This design was run with a modified .lib file in place of the original IHP SG13G2 PDK's. Gate delays, capacitances and power were changed (see the excerpt below), so these are not the results of the original IHP SG13G2. The PDK's .lef, .gds and wire RC files are unchanged.

==> src/rtl/sap1_serial_pkg.sv <==
// Shared types for the serial front end of the pattern detector path.
// Latency: n/a (types and constants only).
// Backpressure: n/a.
package sap1_serial_pkg;

  // Serializer control state: IDLE waits for a word, SHIFT streams it out.
  typedef enum logic {
    IDLE  = 1'b0,
    SHIFT = 1'b1
  } ser_state_t;

  // Line level driven on sdout whenever no data bit is being shifted.
  localparam logic SER_IDLE_LEVEL = 1'b0;

endpackage

==> src/rtl/bit_serializer.sv <==
// Parallel-to-serial converter: WIDTH-bit words in, one bit per clk out on sdout.
// Latency: first bit one cycle after the accept edge; a word occupies exactly WIDTH cycles.
// Backpressure: load_ready only in IDLE or on the last bit of a word; back-to-back words leave no gap.
//
// Ports:
//   clk, clr              clock (rising edge), asynchronous active-low reset
//   data_in, load_valid   word offered by the source; taken when load_valid & load_ready
//   load_ready            decoded from state/count only (and gated low while clr is asserted)
//   sdout                 serial bit stream (IDLE_LEVEL when no word is in flight)
//   bit_valid, last_bit   sdout carries a data bit / the final bit of the current word
//   busy                  serializer is in SHIFT
module bit_serializer
  import sap1_serial_pkg::*;
#(
  parameter int   WIDTH      = 8,              // legal range 2..32
  parameter int   MSB_FIRST  = 1,              // 1: data_in[WIDTH-1] first, 0: data_in[0] first
  parameter logic IDLE_LEVEL = SER_IDLE_LEVEL
) (
  input  logic             clk,
  input  logic             clr,
  input  logic [WIDTH-1:0] data_in,
  input  logic             load_valid,
  output logic             load_ready,
  output logic             sdout,
  output logic             bit_valid,
  output logic             last_bit,
  output logic             busy
);

  localparam int             CW       = $clog2(WIDTH);
  localparam logic [CW-1:0]  CNT_LAST = CW'(WIDTH - 1);

  ser_state_t       state, state_nxt;
  logic [WIDTH-1:0] shreg, shreg_nxt;
  logic [CW-1:0]    cnt, cnt_nxt;

  logic             accept;
  logic             head_bit;
  logic [WIDTH-1:0] shreg_adv;

  // The head bit sits at the end that leaves first; the vacated end is
  // refilled with IDLE_LEVEL so the register never carries stale data.
  always_comb begin
    if (MSB_FIRST != 0) begin
      head_bit  = shreg[WIDTH-1];
      shreg_adv = {shreg[WIDTH-2:0], IDLE_LEVEL};
    end else begin
      head_bit  = shreg[0];
      shreg_adv = {IDLE_LEVEL, shreg[WIDTH-1:1]};
    end
  end

  // load_ready is a pure decode of registered state, so accept never forms a
  // combinational loop back through the source's valid logic.
  assign accept = load_valid & load_ready;

  always_comb begin
    state_nxt = state;
    shreg_nxt = shreg;
    cnt_nxt   = cnt;
    case (state)
      IDLE: begin
        if (accept) begin
          state_nxt = SHIFT;
          shreg_nxt = data_in;
          cnt_nxt   = CNT_LAST;
        end
      end
      SHIFT: begin
        if (cnt == '0) begin
          // Last bit on the line: a new word may be chained here with no gap.
          if (accept) begin
            shreg_nxt = data_in;
            cnt_nxt   = CNT_LAST;
          end else begin
            state_nxt = IDLE;
            shreg_nxt = shreg_adv;
            cnt_nxt   = '0;
          end
        end else begin
          shreg_nxt = shreg_adv;
          cnt_nxt   = cnt - CW'(1);
        end
      end
      default: begin
        state_nxt = IDLE;
        shreg_nxt = '0;
        cnt_nxt   = '0;
      end
    endcase
  end

  always_ff @(posedge clk or negedge clr) begin
    if (!clr) begin
      state <= IDLE;
      shreg <= '0;
      cnt   <= '0;
    end else begin
      state <= state_nxt;
      shreg <= shreg_nxt;
      cnt   <= cnt_nxt;
    end
  end

  // Output decode from registers only; clr gates load_ready so nothing is
  // accepted while the block is held in reset.
  always_comb begin
    sdout      = IDLE_LEVEL;
    bit_valid  = 1'b0;
    last_bit   = 1'b0;
    busy       = 1'b0;
    load_ready = 1'b0;
    if (state == SHIFT) begin
      sdout      = head_bit;
      bit_valid  = 1'b1;
      busy       = 1'b1;
      last_bit   = (cnt == '0);
      load_ready = clr & (cnt == '0);
    end else begin
      load_ready = clr;
    end
  end

endmodule

==> config.mk <==
export PLATFORM = ihp-sg13g2
export DESIGN_NAME = bit_serializer
export DESIGN_NICKNAME = d
export VERILOG_FILES = /design/src/rtl/sap1_serial_pkg.sv /design/src/rtl/bit_serializer.sv
export SDC_FILE = /design/constraint.sdc
export NUM_CORES = 1
export LEC_CHECK = 0
export BUFFER_PORTS_ARGS = -buffer_cell sg13g2_buf_1
export CORE_AREA = 20 20 83 86
export CTS_BUF_LIST = sg13g2_buf_8
export DETAILED_ROUTE_END_ITERATION = 8
export DIE_AREA = 0 0 103 106
export GPL_ROUTABILITY_DRIVEN = 1
export LIB_FILES = /design/modified/sg13g2_stdcell_typ_1p20V_25C.lib
export PLACE_DENSITY = 0.55
export SYNTH_ARGS = -nofsm -noshare
export SYNTH_HDL_FRONTEND = slang
export SYNTH_SLANG_ARGS = --single-unit
==> constraint.sdc <==
create_clock -name clk -period 1.35 [get_ports clk]
set_clock_uncertainty 0.15 [all_clocks]
set_input_delay 0.0675 -clock clk [delete_from_list [all_inputs] [get_ports clk]]
set_output_delay 0.0675 -clock clk [all_outputs]
set_load 0.02 [all_outputs]
==> ihp-sg13g2_excerpts/config.mk <==
# Excerpt of ihp-sg13g2/config.mk
# The design's config.mk overrides what is set with ?=.
export DONT_USE_CELLS += \
sg13g2_lgcp_1 \
sg13g2_sighold \
sg13g2_slgcp_1 \
sg13g2_dfrbp_2
export CORE_MARGIN ?= 17.5
export PLACE_DENSITY ?= 0.65
export MIN_ROUTING_LAYER    ?= Metal2
export MAX_ROUTING_LAYER    ?= Metal5
==> ihp-sg13g2_excerpts/tech.lef <==
# Excerpt of ihp-sg13g2/lef/sg13g2_tech.lef
LAYER Metal1
  TYPE ROUTING ;
  DIRECTION HORIZONTAL ;
  PITCH 0.42 ;
  WIDTH 0.16 ;
END Metal1
LAYER Metal2
  TYPE ROUTING ;
  DIRECTION VERTICAL ;
  PITCH 0.48 ;
  WIDTH 0.20 ;
END Metal2
LAYER Metal3
  TYPE ROUTING ;
  DIRECTION HORIZONTAL ;
  PITCH 0.42 ;
  WIDTH 0.20 ;
END Metal3
LAYER Metal4
  TYPE ROUTING ;
  DIRECTION VERTICAL ;
  PITCH 0.48 ;
  WIDTH 0.20 ;
END Metal4
LAYER Metal5
  TYPE ROUTING ;
  DIRECTION HORIZONTAL ;
  PITCH 0.42 ;
  WIDTH 0.20 ;
END Metal5
# Excerpt of ihp-sg13g2/lef/sg13g2_stdcell.lef
SITE CoreSite
  CLASS CORE ;
  SIZE 0.48 BY 3.78 ;
END CoreSite
==> ihp-sg13g2_excerpts/setRC.tcl <==
# Excerpt of ihp-sg13g2/setRC.tcl
# Resistance in kohm and capacitance in pF, per um of wire. Final timing uses extracted values instead.
set_layer_rc -layer Metal2 -resistance 2.53519E-03 -capacitance 1.69121E-04
set_layer_rc -layer Metal3 -resistance 1.54329E-03 -capacitance 1.82832E-04
set_layer_rc -layer Metal4 -resistance 6.31424E-04 -capacitance 1.66454E-04
set_layer_rc -layer Metal5 -resistance 6.84051E-04 -capacitance 8.57431E-05
set_wire_rc -signal -resistance 2.07259E-03 -capacitance 1.73072E-04
set_wire_rc -clock -resistance 2.48603E-03 -capacitance 1.44812E-04
==> ihp-sg13g2_excerpts/modified/cells.lib <==
/* Modified .lib (not the original IHP SG13G2 values) */
/* Excerpt of the modified library that the flow read. It holds, for a selection of cell families,
   the type with the most total area after synthesis of run 1. Some cells of the worst setup path
   after layout of run 1 are included. Delay tables are given for some arcs of that path, cut to the
   rows and columns near its slews and loads. Where several tables fit an arc's edges, the slowest
   sets its delay; tables that set no delay on this path are left out. Further tables are examples,
   with their first few index points only. Other cells, attributes and tables are omitted. */
/* /design/modified/sg13g2_stdcell_typ_1p20V_25C.lib (modified) */
library (sg13g2_stdcell_typ_1p20V_25C) {
  delay_model : table_lookup;
  capacitive_load_unit (1,pf);
  leakage_power_unit : "1pW";
  time_unit : "1ns";
  voltage_unit : "1V";
  input_threshold_pct_fall : 50;
  input_threshold_pct_rise : 50;
  nom_voltage : 1.2;
  output_threshold_pct_fall : 50;
  output_threshold_pct_rise : 50;
  slew_lower_threshold_pct_fall : 20;
  slew_lower_threshold_pct_rise : 20;
  slew_upper_threshold_pct_fall : 80;
  slew_upper_threshold_pct_rise : 80;
  power_lut_template (POWER_7x7ds1) {
    variable_1 : input_transition_time;
    variable_2 : total_output_net_capacitance;
  }
  lu_table_template (TIMING_DELAY_7x7ds1) {
    variable_1 : input_net_transition;
    variable_2 : total_output_net_capacitance;
  }
  power_lut_template (passive_POWER_7x1ds1) {
    variable_1 : input_transition_time;
  }
  cell (sg13g2_a221oi_1) {
    area : 14.5152;
    cell_leakage_power : 91.5565;
    pin (Y) {
      direction : "output";
      function : "!((A1*A2)+(B1*B2)+C1)";
      timing () {
        related_pin : "C1";
        timing_sense : negative_unate;
        timing_type : combinational;
        when : "(!A1 * !A2 * B1 * !B2)";
        cell_rise (TIMING_DELAY_7x7ds1) {
          index_1 ("0.0186, 0.0966, 0.174");
          index_2 ("0.001, 0.0234");
          values ( \
            "0.0997701, 0.373731", \
            "0.146343, 0.426695", \
            "0.179239, 0.479285" \
          );
        }
      }
      internal_power () {
        related_pin : "C1";
        rise_power (POWER_7x7ds1) {
          index_1 ("0.0186, 0.0966");
          index_2 ("0.001, 0.0234");
          values ( \
            "0.00534964, 0.00579817", \
            "0.00514396, 0.00545512" \
          );
        }
      }
    }
    pin (A1) {
      direction : "input";
      capacitance : 0.00311488;
      rise_capacitance : 0.00308831;
      fall_capacitance : 0.00314144;
    }
    pin (A2) {
      direction : "input";
      capacitance : 0.00315259;
      rise_capacitance : 0.0032033;
      fall_capacitance : 0.0031019;
    }
    pin (B1) {
      direction : "input";
      capacitance : 0.00307076;
      rise_capacitance : 0.00306202;
      fall_capacitance : 0.00307949;
    }
    pin (B2) {
      direction : "input";
      capacitance : 0.00317162;
      rise_capacitance : 0.00323951;
      fall_capacitance : 0.00310374;
    }
    pin (C1) {
      direction : "input";
      capacitance : 0.0029987;
      rise_capacitance : 0.00308004;
      fall_capacitance : 0.00291735;
    }
  }
  cell (sg13g2_and2_1) {
    area : 9.072;
    cell_leakage_power : 85.3182;
    pin (X) {
      direction : "output";
      function : "(A*B)";
      timing () {
        related_pin : "A";
        timing_sense : positive_unate;
        timing_type : combinational;
        cell_rise (TIMING_DELAY_7x7ds1) {
          index_1 ("0.0186, 0.0966, 0.174");
          index_2 ("0.001, 0.0234");
          values ( \
            "0.0696124, 0.141836", \
            "0.103412, 0.176657", \
            "0.125592, 0.199705" \
          );
        }
      }
    }
    pin (A) {
      direction : "input";
      capacitance : 0.00305107;
      rise_capacitance : 0.00305324;
      fall_capacitance : 0.00304889;
    }
    pin (B) {
      direction : "input";
      capacitance : 0.00304334;
      rise_capacitance : 0.0031074;
      fall_capacitance : 0.00297929;
    }
  }
  cell (sg13g2_buf_1) {
    area : 7.2576;
    cell_leakage_power : 55.1585;
    pin (X) {
      direction : "output";
      function : "A";
    }
    pin (A) {
      direction : "input";
      capacitance : 0.00226339;
      rise_capacitance : 0.00229273;
      fall_capacitance : 0.00223405;
    }
  }
  cell (sg13g2_buf_2) {
    area : 9.072;
    pin (X) {
      direction : "output";
      function : "A";
      timing () {
        related_pin : "A";
        timing_sense : positive_unate;
        timing_type : combinational;
        cell_rise (TIMING_DELAY_7x7ds1) {
          index_1 ("0.0186, 0.0966, 0.174, 0.3294");
          index_2 ("0.001, 0.0468, 0.078");
          values ( \
            "0.0644785, 0.145132, 0.195462", \
            "0.107535, 0.189431, 0.239706", \
            "0.135393, 0.218993, 0.269345", \
            "0.175711, 0.264175, 0.313706" \
          );
        }
      }
    }
    pin (A) {
      direction : "input";
      capacitance : 0.00261926;
      rise_capacitance : 0.002663;
      fall_capacitance : 0.00257552;
    }
  }
  cell (sg13g2_dfrbpq_1) {
    area : 48.9888;
    cell_leakage_power : 209.312;
    pin (Q) {
      direction : "output";
      function : "IQ";
      timing () {
        related_pin : "CLK";
        timing_sense : non_unate;
        timing_type : rising_edge;
        cell_rise (TIMING_DELAY_7x7ds1) {
          index_1 ("0.0186, 0.0966, 0.174");
          index_2 ("0.001, 0.0234");
          values ( \
            "0.217274, 0.307963", \
            "0.269497, 0.360986", \
            "0.305177, 0.396498" \
          );
        }
      }
    }
    pin (CLK) {
      direction : "input";
      capacitance : 0.0025758;
      rise_capacitance : 0.0027615;
      fall_capacitance : 0.00235916;
      internal_power () {
        rise_power (passive_POWER_7x1ds1) {
          index_1 ("0.0186, 0.0966, 0.174");
          values ( \
            "0.0124829, 0.0120464, 0.0120762" \
          );
        }
      }
    }
    pin (D) {
      direction : "input";
      capacitance : 0.00132025;
      rise_capacitance : 0.00131086;
      fall_capacitance : 0.00132964;
    }
    pin (RESET_B) {
      direction : "input";
      capacitance : 0.00473059;
      rise_capacitance : 0.00473983;
      fall_capacitance : 0.00472289;
    }
    ff (IQ,IQN) {
      clear : "RESET_B'";
      clocked_on : "CLK";
      next_state : "D";
    }
  }
  cell (sg13g2_inv_1) {
    area : 5.4432;
    cell_leakage_power : 45.3623;
    pin (Y) {
      direction : "output";
      function : "!(A)";
      timing () {
        related_pin : "A";
        timing_sense : negative_unate;
        timing_type : combinational;
        cell_rise (TIMING_DELAY_7x7ds1) {
          index_1 ("0.0186, 0.0966");
          index_2 ("0.001, 0.0234, 0.039");
          values ( \
            "0.03496, 0.144325, 0.217833", \
            "0.0677168, 0.216544, 0.292981" \
          );
        }
      }
    }
    pin (A) {
      direction : "input";
      capacitance : 0.00232263;
      rise_capacitance : 0.00236455;
      fall_capacitance : 0.00228073;
    }
  }
  cell (sg13g2_mux2_1) {
    area : 18.144;
    cell_leakage_power : 135.486;
    pin (X) {
      direction : "output";
      function : "(!S*A0)+(S*A1)";
      timing () {
        related_pin : "A1";
        timing_sense : positive_unate;
        timing_type : combinational;
        cell_fall (TIMING_DELAY_7x7ds1) {
          index_1 ("0.0186, 0.0966");
          index_2 ("0.001, 0.0234");
          values ( \
            "0.14743, 0.261087", \
            "0.195586, 0.310744" \
          );
        }
      }
      internal_power () {
        related_pin : "S";
        rise_power (POWER_7x7ds1) {
          index_1 ("0.0186, 0.0966, 0.174");
          index_2 ("0.001, 0.0234, 0.039");
          values ( \
            "0.0124352, 0.0129566, 0.0129943", \
            "0.01231, 0.012805, 0.012885", \
            "0.0122673, 0.0126653, 0.0127497" \
          );
        }
      }
    }
    pin (A0) {
      direction : "input";
      capacitance : 0.00333666;
      rise_capacitance : 0.00338761;
      fall_capacitance : 0.0032857;
    }
    pin (A1) {
      direction : "input";
      capacitance : 0.00346153;
      rise_capacitance : 0.00351228;
      fall_capacitance : 0.00341078;
    }
    pin (S) {
      direction : "input";
      capacitance : 0.00606037;
      rise_capacitance : 0.00611591;
      fall_capacitance : 0.00600484;
    }
  }
  cell (sg13g2_nand2b_1) {
    area : 9.072;
    cell_leakage_power : 77.1708;
    pin (Y) {
      direction : "output";
      function : "!(!A_N*B)";
      timing () {
        related_pin : "A_N";
        timing_sense : positive_unate;
        timing_type : combinational;
        cell_rise (TIMING_DELAY_7x7ds1) {
          index_1 ("0.0186, 0.0966, 0.174");
          index_2 ("0.001, 0.0234");
          values ( \
            "0.0645915, 0.145778", \
            "0.105947, 0.187841", \
            "0.132029, 0.214673" \
          );
        }
      }
    }
    pin (A_N) {
      direction : "input";
      capacitance : 0.00181617;
      rise_capacitance : 0.0018404;
      fall_capacitance : 0.00179193;
    }
    pin (B) {
      direction : "input";
      capacitance : 0.00245055;
      rise_capacitance : 0.00254641;
      fall_capacitance : 0.0023547;
    }
  }
  cell (sg13g2_nor2_1) {
    area : 7.2576;
    cell_leakage_power : 35.6571;
    pin (Y) {
      direction : "output";
      function : "!(A+B)";
      timing () {
        related_pin : "A";
        timing_sense : negative_unate;
        timing_type : combinational;
        cell_fall (TIMING_DELAY_7x7ds1) {
          index_1 ("0.0186, 0.0966, 0.174, 0.3294");
          index_2 ("0.001, 0.0234, 0.039");
          values ( \
            "0.0301764, 0.0919914, 0.133508", \
            "0.061724, 0.147896, 0.192509", \
            "0.0798155, 0.190374, 0.242461", \
            "0.104029, 0.25446, 0.320788" \
          );
        }
      }
    }
    pin (A) {
      direction : "input";
      capacitance : 0.00361841;
      rise_capacitance : 0.00358449;
      fall_capacitance : 0.00365232;
    }
    pin (B) {
      direction : "input";
      capacitance : 0.00347368;
      rise_capacitance : 0.0035614;
      fall_capacitance : 0.00338595;
    }
  }
  cell (sg13g2_o21ai_1) {
    area : 9.072;
    cell_leakage_power : 64.5864;
    pin (Y) {
      direction : "output";
      function : "!((A1+A2)*B1)";
      timing () {
        related_pin : "A1";
        timing_sense : negative_unate;
        timing_type : combinational;
        cell_rise (TIMING_DELAY_7x7ds1) {
          index_1 ("0.0186, 0.0966, 0.174");
          index_2 ("0.001, 0.0234");
          values ( \
            "0.10962, 0.366748", \
            "0.156371, 0.419892", \
            "0.18677, 0.465375" \
          );
        }
      }
    }
    pin (A1) {
      direction : "input";
      capacitance : 0.00286582;
      rise_capacitance : 0.00294455;
      fall_capacitance : 0.00278708;
    }
    pin (A2) {
      direction : "input";
      capacitance : 0.00283951;
      rise_capacitance : 0.00299841;
      fall_capacitance : 0.00268061;
    }
    pin (B1) {
      direction : "input";
      capacitance : 0.00272819;
      rise_capacitance : 0.00280468;
      fall_capacitance : 0.00265169;
    }
  }
  cell (sg13g2_xor2_1) {
    area : 14.5152;
    cell_leakage_power : 101.649;
    pin (X) {
      direction : "output";
      function : "(A^B)";
      timing () {
        related_pin : "A";
        timing_sense : non_unate;
        timing_type : combinational;
        cell_rise (TIMING_DELAY_7x7ds1) {
          index_1 ("0.0186, 0.0966");
          index_2 ("0.001, 0.0234, 0.039");
          values ( \
            "0.0681224, 0.221174, 0.325998", \
            "0.101314, 0.25957, 0.364735" \
          );
        }
      }
    }
    pin (A) {
      direction : "input";
      capacitance : 0.00545801;
      rise_capacitance : 0.00552297;
      fall_capacitance : 0.00539304;
    }
    pin (B) {
      direction : "input";
      capacitance : 0.00487883;
      rise_capacitance : 0.00495593;
      fall_capacitance : 0.00480173;
    }
  }
}
(results with the modified .lib)
; Yosys cells after proc, flatten, opt, wreduce, memory -nomap -nowiden
; Cells that the tools add are included.
[word_totals]
wordCells = 24
output_inout_bits = 5
in_bits = 11
ff_bits = 12
[op_classes]
bitwise = 3
n_eq_ne = 1
addsub = 1
mux = 15
n_reduce_logical = 1
[ops]
columns = op, count
row1 = $mux W8, 3
row2 = $pmux W8 S2, 1
row3 = $mux W3, 3
row4 = $mux W1, 6
row5 = $pmux W3 S2, 1
row6 = $logic_not A3 Y1, 1
row7 = $sub A3 B1 Y3 const B, 1
row8 = $and A1 B1 Y1, 2
row9 = $ne A2 B2 Y1 const B, 1
row10 = $pmux W1 S2, 1
row11 = $not A1 Y1, 1

; Longest topological paths before layout
; Gate-level depths: netlist of run 1.
[logic_depth]
depth_word = 7
ltp_mapped = 4
mapped_depth_nobuf = 3

; Least setup slack after synthesis of run 1
; OpenSTA, ideal clock, no wires.
[synth_timing]
kind = register -> register
from = register cnt[0]
to = register shreg[7]
path_buffers = 0
setup_ps = 217
period_less_slack_ps = 1356
path_stages_with_launch = 4
required_ps = 983
arrival_time_ps = 989
path_slack_ps = -6
path_cell_list = dfrbpq_1 nor3_2 a21oi_2 a221oi_1
[synth_between]
elab_chain_len = 7
elab_cells_between_ends = 8
classes_between = 1 x eq/ne / 4 x mux / 2 x bitwise / 1 x reduce/logical
[synth_rtl]
columns = item, line_no
row1 = from (decl), bit_serializer.sv:35  ; logic [CW-1:0] cnt, cnt_nxt;
row2 = from (signal assigned), bit_serializer.sv:101  ; cnt <= cnt_nxt;
row3 = $logic_not A3 Y1 (*), "bit_serializer.sv:70, bit_serializer.sv:118"
row4 = $and A1 B1 Y1, bit_serializer.sv:118  ; load_ready = clr & (cnt == '0);
row5 = $mux W1, bit_serializer.sv:113  ; if (state == SHIFT) begin
row6 = $and A1 B1 Y1, bit_serializer.sv:55  ; assign accept = load_valid & load_ready;
row7 = $mux W8, bit_serializer.sv:72  ; if (accept) begin
row8 = $mux W8, bit_serializer.sv:70  ; if (cnt == '0) begin
row9 = $pmux W8 S2, bit_serializer.sv:61  ; case (state)
row10 = to (signal assigned), bit_serializer.sv:100  ; shreg <= shreg_nxt;
row11 = to (decl), bit_serializer.sv:34  ; logic [WIDTH-1:0] shreg, shreg_nxt;
; Every way passes the cells marked *; elsewhere a longest branch is shown, timed or not.
; A chain may end at the register's enable or synchronous reset.

; Final worst setup path of run 1
[layout_timing]
from = register state
to = register shreg[2]
[layout_between]
elab_chain_len = 5
elab_cells_between_ends = 7
classes_between = 1 x eq/ne / 4 x mux / 2 x bitwise
[layout_rtl]
columns = item, line_no
row1 = from (decl), bit_serializer.sv:33  ; ser_state_t state, state_nxt;
row2 = from (signal assigned), bit_serializer.sv:99  ; state <= state_nxt;
row3 = $mux W1, bit_serializer.sv:113
row4 = $and A1 B1 Y1, bit_serializer.sv:55
row5 = $mux W8, bit_serializer.sv:72
row6 = $mux W8, bit_serializer.sv:70
row7 = $pmux W8 S2, bit_serializer.sv:61
; Parallel ways exist; a longest one is shown, timed or not.

; Use of the excerpt's cells after synthesis of run 1
[synth_cells_by_type]
columns = cell_type, count, total_area_um2
row1 = dfrbpq_1, 12, 587.9
row2 = mux2_1, 7, 127.0
row3 = a221oi_1, 7, 101.6
row4 = inv_1, 13, 70.8
row5 = nor2_1, 9, 65.3
row6 = and2_1, 4, 36.3
row7 = nand2b_1, 4, 36.3
row8 = buf_1, 4, 29.0
row9 = o21ai_1, 3, 27.2
row10 = xor2_1, 1, 14.5
row11 = buf_2, 1, 9.1
row12 = other types (8), 16, 163.2
row13 = total, 81, 1268.2

; Slew, load and delay along the final worst setup path of run 1
; Loads are pin plus wire capacitance. Wire resistance can move a delay away from a plain table lookup.
[layout_path_start]
kind = register -> register
launch_clock_arrival_ns = 0.1464
[layout_path_arcs]
columns = cell_type, pins, edge_in_out, input_wire_delay_ns, input_slew_ns, load_cap_pF, cell_delay_ns, out_arrival_ns
row1 = dfrbpq_1, CLK->Q, rise->rise, 0.0000, 0.0308, 0.0210, 0.3062, 0.4526
row2 = buf_2, A->X, rise->rise, 0.0002, 0.1283, 0.0362, 0.1819, 0.6347
row3 = nor2_1, A->Y, rise->fall, 0.0008, 0.0971, 0.0046, 0.0755, 0.7111
row4 = mux2_1, A1->X, fall->fall, 0.0000, 0.0471, 0.0055, 0.1881, 0.8992
row5 = a221oi_1, C1->Y, fall->rise, 0.0001, 0.0632, 0.0035, 0.1576, 1.0568
[layout_path_end]
arrival_time_ns = 1.0569
required_ns = 1.1127
path_slack_ns = 0.0558

(results with the modified .lib)
==> run metrics, run 1 <==
status=complete, no violations; Worst Path Required=1110 ps; global route hottest layer=Metal2; max-fanout violation count=0; first-pass GRT wire length=4060 um; Static Leak=between 80 and 90 nW; n_diodes=0; Pre-antenna DRT Iters=4; Peak supply drop=6.24 mV; Vias/cell=5.76; Post-Synthesis Cell Area=between 1000 and 1500 um2; xor and xnor fraction of the mapped netlist area=0.0114; Reg2Reg Depth=4; Final setup viols=0; Metal2 global-route usage=0.0837; vias in the first global route=slightly below 700; post-synthesis sequential area ratio=0.464; Clock Sinks=12; largest net degree at the start of global routing=9; worst-path fanout max=8; syn avg cell area=15.7 um2; pwr/cell area=~1100 nW/um2; root buf cell=buf_8; Final period util=0.959; arrival time at the worst endpoint=1060 ps; Initial DRC Count=32; Clk Latency, worst-skew pair=150 ps; IO buf count=15; CP peak stage delay=310 ps; final net count=126; Post-Synthesis Cells=81; Hold Path Cell Cnt=3; GRT Metal3 Usage=0.0566; Critical Path, Cell by Cell=buf_2 -> nor2_1 -> mux2_1 -> a221oi_1; gr usage total=0.0341; Rows=16; H-tree depth=1; critical path type=flop to flop; mux cell area share after synthesis=0.100; r2r startpoint=state; min Tclk post-route=1290 ps; DR vias=around 650; reg2reg setup slack=roughly 56 ps; Critical Path Source Type=flop; combinational family with the most area after synthesis=compound AO/OA/AOI/OAI gates; unrepaired setup endpoints after global routing=yes; DP Cell Count=106; syn nets=92; leading post-synthesis cells by cell area=dfrbpq_1, mux2_1, a221oi_1; Crit. End Element=flop; non-filler cells, final=113; Max Cap Viol=0; initial antenna violation count=0; fmax=773 MHz; relative slew slack=0.912; wire per inst=21.1 um; Yosys top cell by area=dfrbpq_1; Total Power=between 1.5 and 2 mW; Layout area overhead=23.7%; Placer Congestion=between 0.4 and 0.5; number of synthesized register bits=12; actual slew at the worst max-slew pin=220 ps; number of placed I/O pins=16; routed length on Metal2=1160 um; CTS clk-pin slew, worst paths=30 ps; Die X=103 um; post-synth cell types=19; GRT Residual Overflow=0; layout cell share with drive strength beyond 1=0.142; total die area=10900 um2; DP HPWL=roughly 1900 um; routed wl Metal3=1140 um; Well Taps=0; Syn. warnings=1; area fraction of the dominant cell type after synthesis=0.464; drt total wl=2390 um; Reg-to-Reg End=shreg[2]; post-synthesis simple-gate area fraction=0.165; Final Hold Viols=0; fraction of the mapped netlist area in compound gates=0.174; TritonCTS Buffers=3; Placed Area=1450 um2; design area=1570 um2; die height=about 110 um; min-delay worst type=input pin to flop; DR DRC count=0; clock tree buffer depth=2; Slew Limit Fails=0; Placeable Area=3770 um2; post-route ant nets=0; Hold Path Sink=shreg[7]; CP max-delay cell=dfrbpq_1; Initial Util=0.336; Metal4 wire length=85 um; hold slack=55.8 ps; Metal4 Use GR=0; CTS tree=done; Worst Hold Launch=data_in[7]
[state kept, by name, summed over array words and instances, names as in the netlist]
name	flops
state	1
shreg	8
cnt	3
[metal layers]
metal   vias up  share of wire
Metal5        -              0
Metal3       17           0.48
Metal1      350              -
Metal2      284           0.49
Metal4        0          0.036
[layout make-up]
cell class              count  area [um2]
flip-flops and latches     12         591
fillers                   244        2200
repair buffers             34         259
multi-input cells          51         577
inverters                  13        70.8
clock buffers               3        70.8
[cells by family after synthesis]
logic type             Yosys count
AO/OA/AOI/OAI                   19
XOR/XNOR                         1
buffers and inverters           18
flip-flops                      12
multiplexers                     7
AND/OR/NAND/NOR                 24
[worst max-delay path by stage]
| stage | start | to | slack (ps) | cells after the start |
|---|---|---|---|---|
| after global routing | cnt[0] | shreg[4] | -30 | 4 |
| after global placement | cnt[1] | shreg[1] | 60 | 4 |
| after detailed placement | clr | shreg[1] | 50 | 4 |
| after floorplan | cnt[1] | shreg[7] | 8 | 3 |
| after CTS | cnt[2] | load_ready | 40 | 5 |
| final | state | shreg[2] | 60 | 4 |
[layout by cell type (no fill, tap or decap), types with 2 or more instances in the layout]
cell type	instances
a21oi_1	4
buf_1	27
a22oi_1	3
mux2_1	7
inv_1	13
buf_2	7
nand2_1	3
a21oi_2	2
dfrbpq_1	10
o21ai_1	3
buf_8	3
and2_1	4
a221oi_1	7
nand2b_1	4
dfrbpq_2	2
nor2_1	9
[per-stage QoR]
| step | util | setup TNS [ps] | setup WS, ps |
|---|---|---|---|
| after floorplan | - | 0 | 7.79 |
| after global placement | 0.385 | 0 | 57.4 |
| after detailed placement | 0.385 | 0 | 53.7 |
| after CTS | 0.404 | 0 | 36.4 |
| after global routing | 0.416 | -61.3 | -27.9 |
| final | 0.416 | 0 | 55.8 |
[synthesized netlist by cell type (all sizes together)]
| cell type | count |
|---|---|
| a21oi | 6 |
| nor2b | 1 |
| nor3 | 1 |
| buf | 5 |
| a221oi | 7 |
| dfrbpq | 12 |
| nor2 | 9 |
| nand2 | 3 |
| a22oi | 3 |
| and2 | 5 |
| inv | 13 |
| mux2 | 7 |
| nand2b | 4 |
| and3 | 1 |
| o21ai | 3 |
| xor2 | 1 |
[critical path: cells and delay by family (launching register included)]
family                 cells  cell delay [ps]
DFF                        1              310
buffers and inverters      1              180
AOI/OAI and AO/OA          1              160
muxes                      1              190
and+or+nand+nor            1               80
[power breakdown]
group	switching, mW	total, mW	internal, mW
Clock	0.0841	0.249	0.165
Combinational	0.319	0.658	0.339
Sequential	0.0549	0.859	0.804
[repair_timing]
item / 4_1_cts / 5_1_grt
hold buffers: 0 / 0
setup buffers: 0 / 4
gates resized for setup: 1 / 7
endpoints found under the setup margin: 1 / 8
pin swaps: 0 / 2
No activity file was read; power rests on OpenSTA's default activity.
==> run 2, diff against run 1 <==
PLACE_DENSITY = 0.53   (was 0.55)
clock period = 1.2 ns   (was 1.35 ns; I/O delays follow)
(results with the modified .lib)
==> run metrics, run 2 (synthesis results as in run 1) <==
Placer Congestion=0.490; Static Leak=84.7 nW; Final Hold Viols=0; post-route ant nets=0; Clk Latency, worst-skew pair=~150 ps; actual slew at the worst max-slew pin=between 200 and 250 ps; Crit. End Element=flop; Well Taps=0; relative slew slack=0.901; Vias/cell=roughly 5.5; clock tree buffer depth=2; Worst Path Required=990 ps; Final period util=1.06; DR vias=618; initial antenna violation count=0; setup ws final=-73.8 ps; min-delay worst type=input pin to flop; commonest cells after routing, fill and taps aside=buf_1, inv_1, nor2_1; root buf cell=buf_8; number of placed I/O pins=16; routed length on Metal2=1240 um; Initial DRC Count=45; Initial Util=0.336; n_diodes=0; hold slack=56.3 ps; Metal4 wire length=35 um; total die area=10900 um2; Peak supply drop=5.87 mV; drt total wl=2380 um; Rows=16; Hold Buf Count CTS=0; biggest regs=shreg x8, cnt x3, state x1; die height=106 um; vias in the first global route=680; GRT Residual Overflow=0; layout cell share with drive strength beyond 1=0.142; design area=1590 um2; fmax=between 700 and 800 MHz; gr usage total=0.0335; unrepaired setup endpoints after global routing=yes; arrival time at the worst endpoint=1060 ps; non-filler cells, final=~110; Top Metal Used=Metal4; Total Power=approximately 2.0 mW; pwr/cell area=1260 nW/um2; largest net degree at the start of global routing=9; Layout area overhead=25.3%; IO buf count=15; Die X=103 um; failing checks=negative setup slack; H-tree depth=1; final net count=125; Max Cap Viol=0; routed wl Metal3=1110 um; DP HPWL=about 1900 um; register bank with the most flops=shreg; CTS clk-pin slew, worst paths=30 ps; first-pass GRT wire length=4050 um; Pre-antenna DRT Iters=4; Setup WS pre-CTS=-113 ps; Final setup viols=9; CTS tree=done; Fillers=250; min Tclk post-route=~1300 ps; Slew Limit Fails=0; critical path type=flop to flop; max reg flops=8; TritonCTS Buffers=3; max-fanout violation count=0; DP Cell Count=108; Placed Area=1490 um2; commonest non-fill, non-tap cell in the layout=buf_1; status=finished with violations; DR DRC count=0; wire per inst=21.1 um; worst-path fanout max=8; Clock Sinks=12; Critical Path Source Type=flop; Placeable Area=3770 um2
[run 2: cell types whose count changed in the layout (fill, tap and decap cells not counted)]
cell      before  now
a21oi_1        4    5
a21oi_2        2    1
buf_2          7    3
buf_4          0    2
buf_8          3    4
dfrbpq_1      10    8
dfrbpq_2       2    4
inv_1         13   14
[run 2: routing by layer]
layer   vias up  GRT usage
Metal5        -          0
Metal4        0          0
Metal3        4     0.0550
Metal2      267     0.0832
Metal1      347          -
[run 2: final cells by class]
cell class,count,area (um2),area share
Sequential cell,12,595,0.374
Multi-Input combinational cell,51,572,0.360
Timing Repair Buffer,33,276,0.174
Clock buffer,3,70.8,0.0445
Inverter,13,70.8,0.0445
Clock inverter,1,5.44,0.00342
[run 2: repair_timing]
action,in CTS,in global routing
pin swaps,6,0
endpoints found under the setup margin,10,11
setup buffers,1,0
resized for setup,3,2
hold endpoints to repair,0,0
[run 2: worst paths after layout]
path                       startpoint       end  slack, ps  cells after the start
max in group asynchronous         clr  shreg[4]        540                      2
max reg2reg                    cnt[2]  shreg[1]        -70                      4
min in group asynchronous         clr  shreg[0]        240                      2
min reg2reg                  shreg[6]  shreg[7]        340                      2
max                            cnt[2]  shreg[1]        -70                      4
min                        data_in[3]  shreg[3]         60                      3
[run 2: metrics by stage]
stage	setup TNS [ps]	utilization
after floorplan	-544	-
after global placement	-230	0.396
after detailed placement	-425	0.396
after CTS	-591	0.419
after global routing	-1300	0.421
final	-476	0.421
[run 2: power breakdown]
part	switching [mW]	internal (mW)
clock network	0.0997	0.190
logic	0.345	0.394
registers	0.0590	0.912
total	0.504	1.50
[run 2: critical path: stages, from the launching register on]
cell      delay, ps
dfrbpq_2        260
nor3_2          140
buf_2           170
and2_2          180
a221oi_1        170
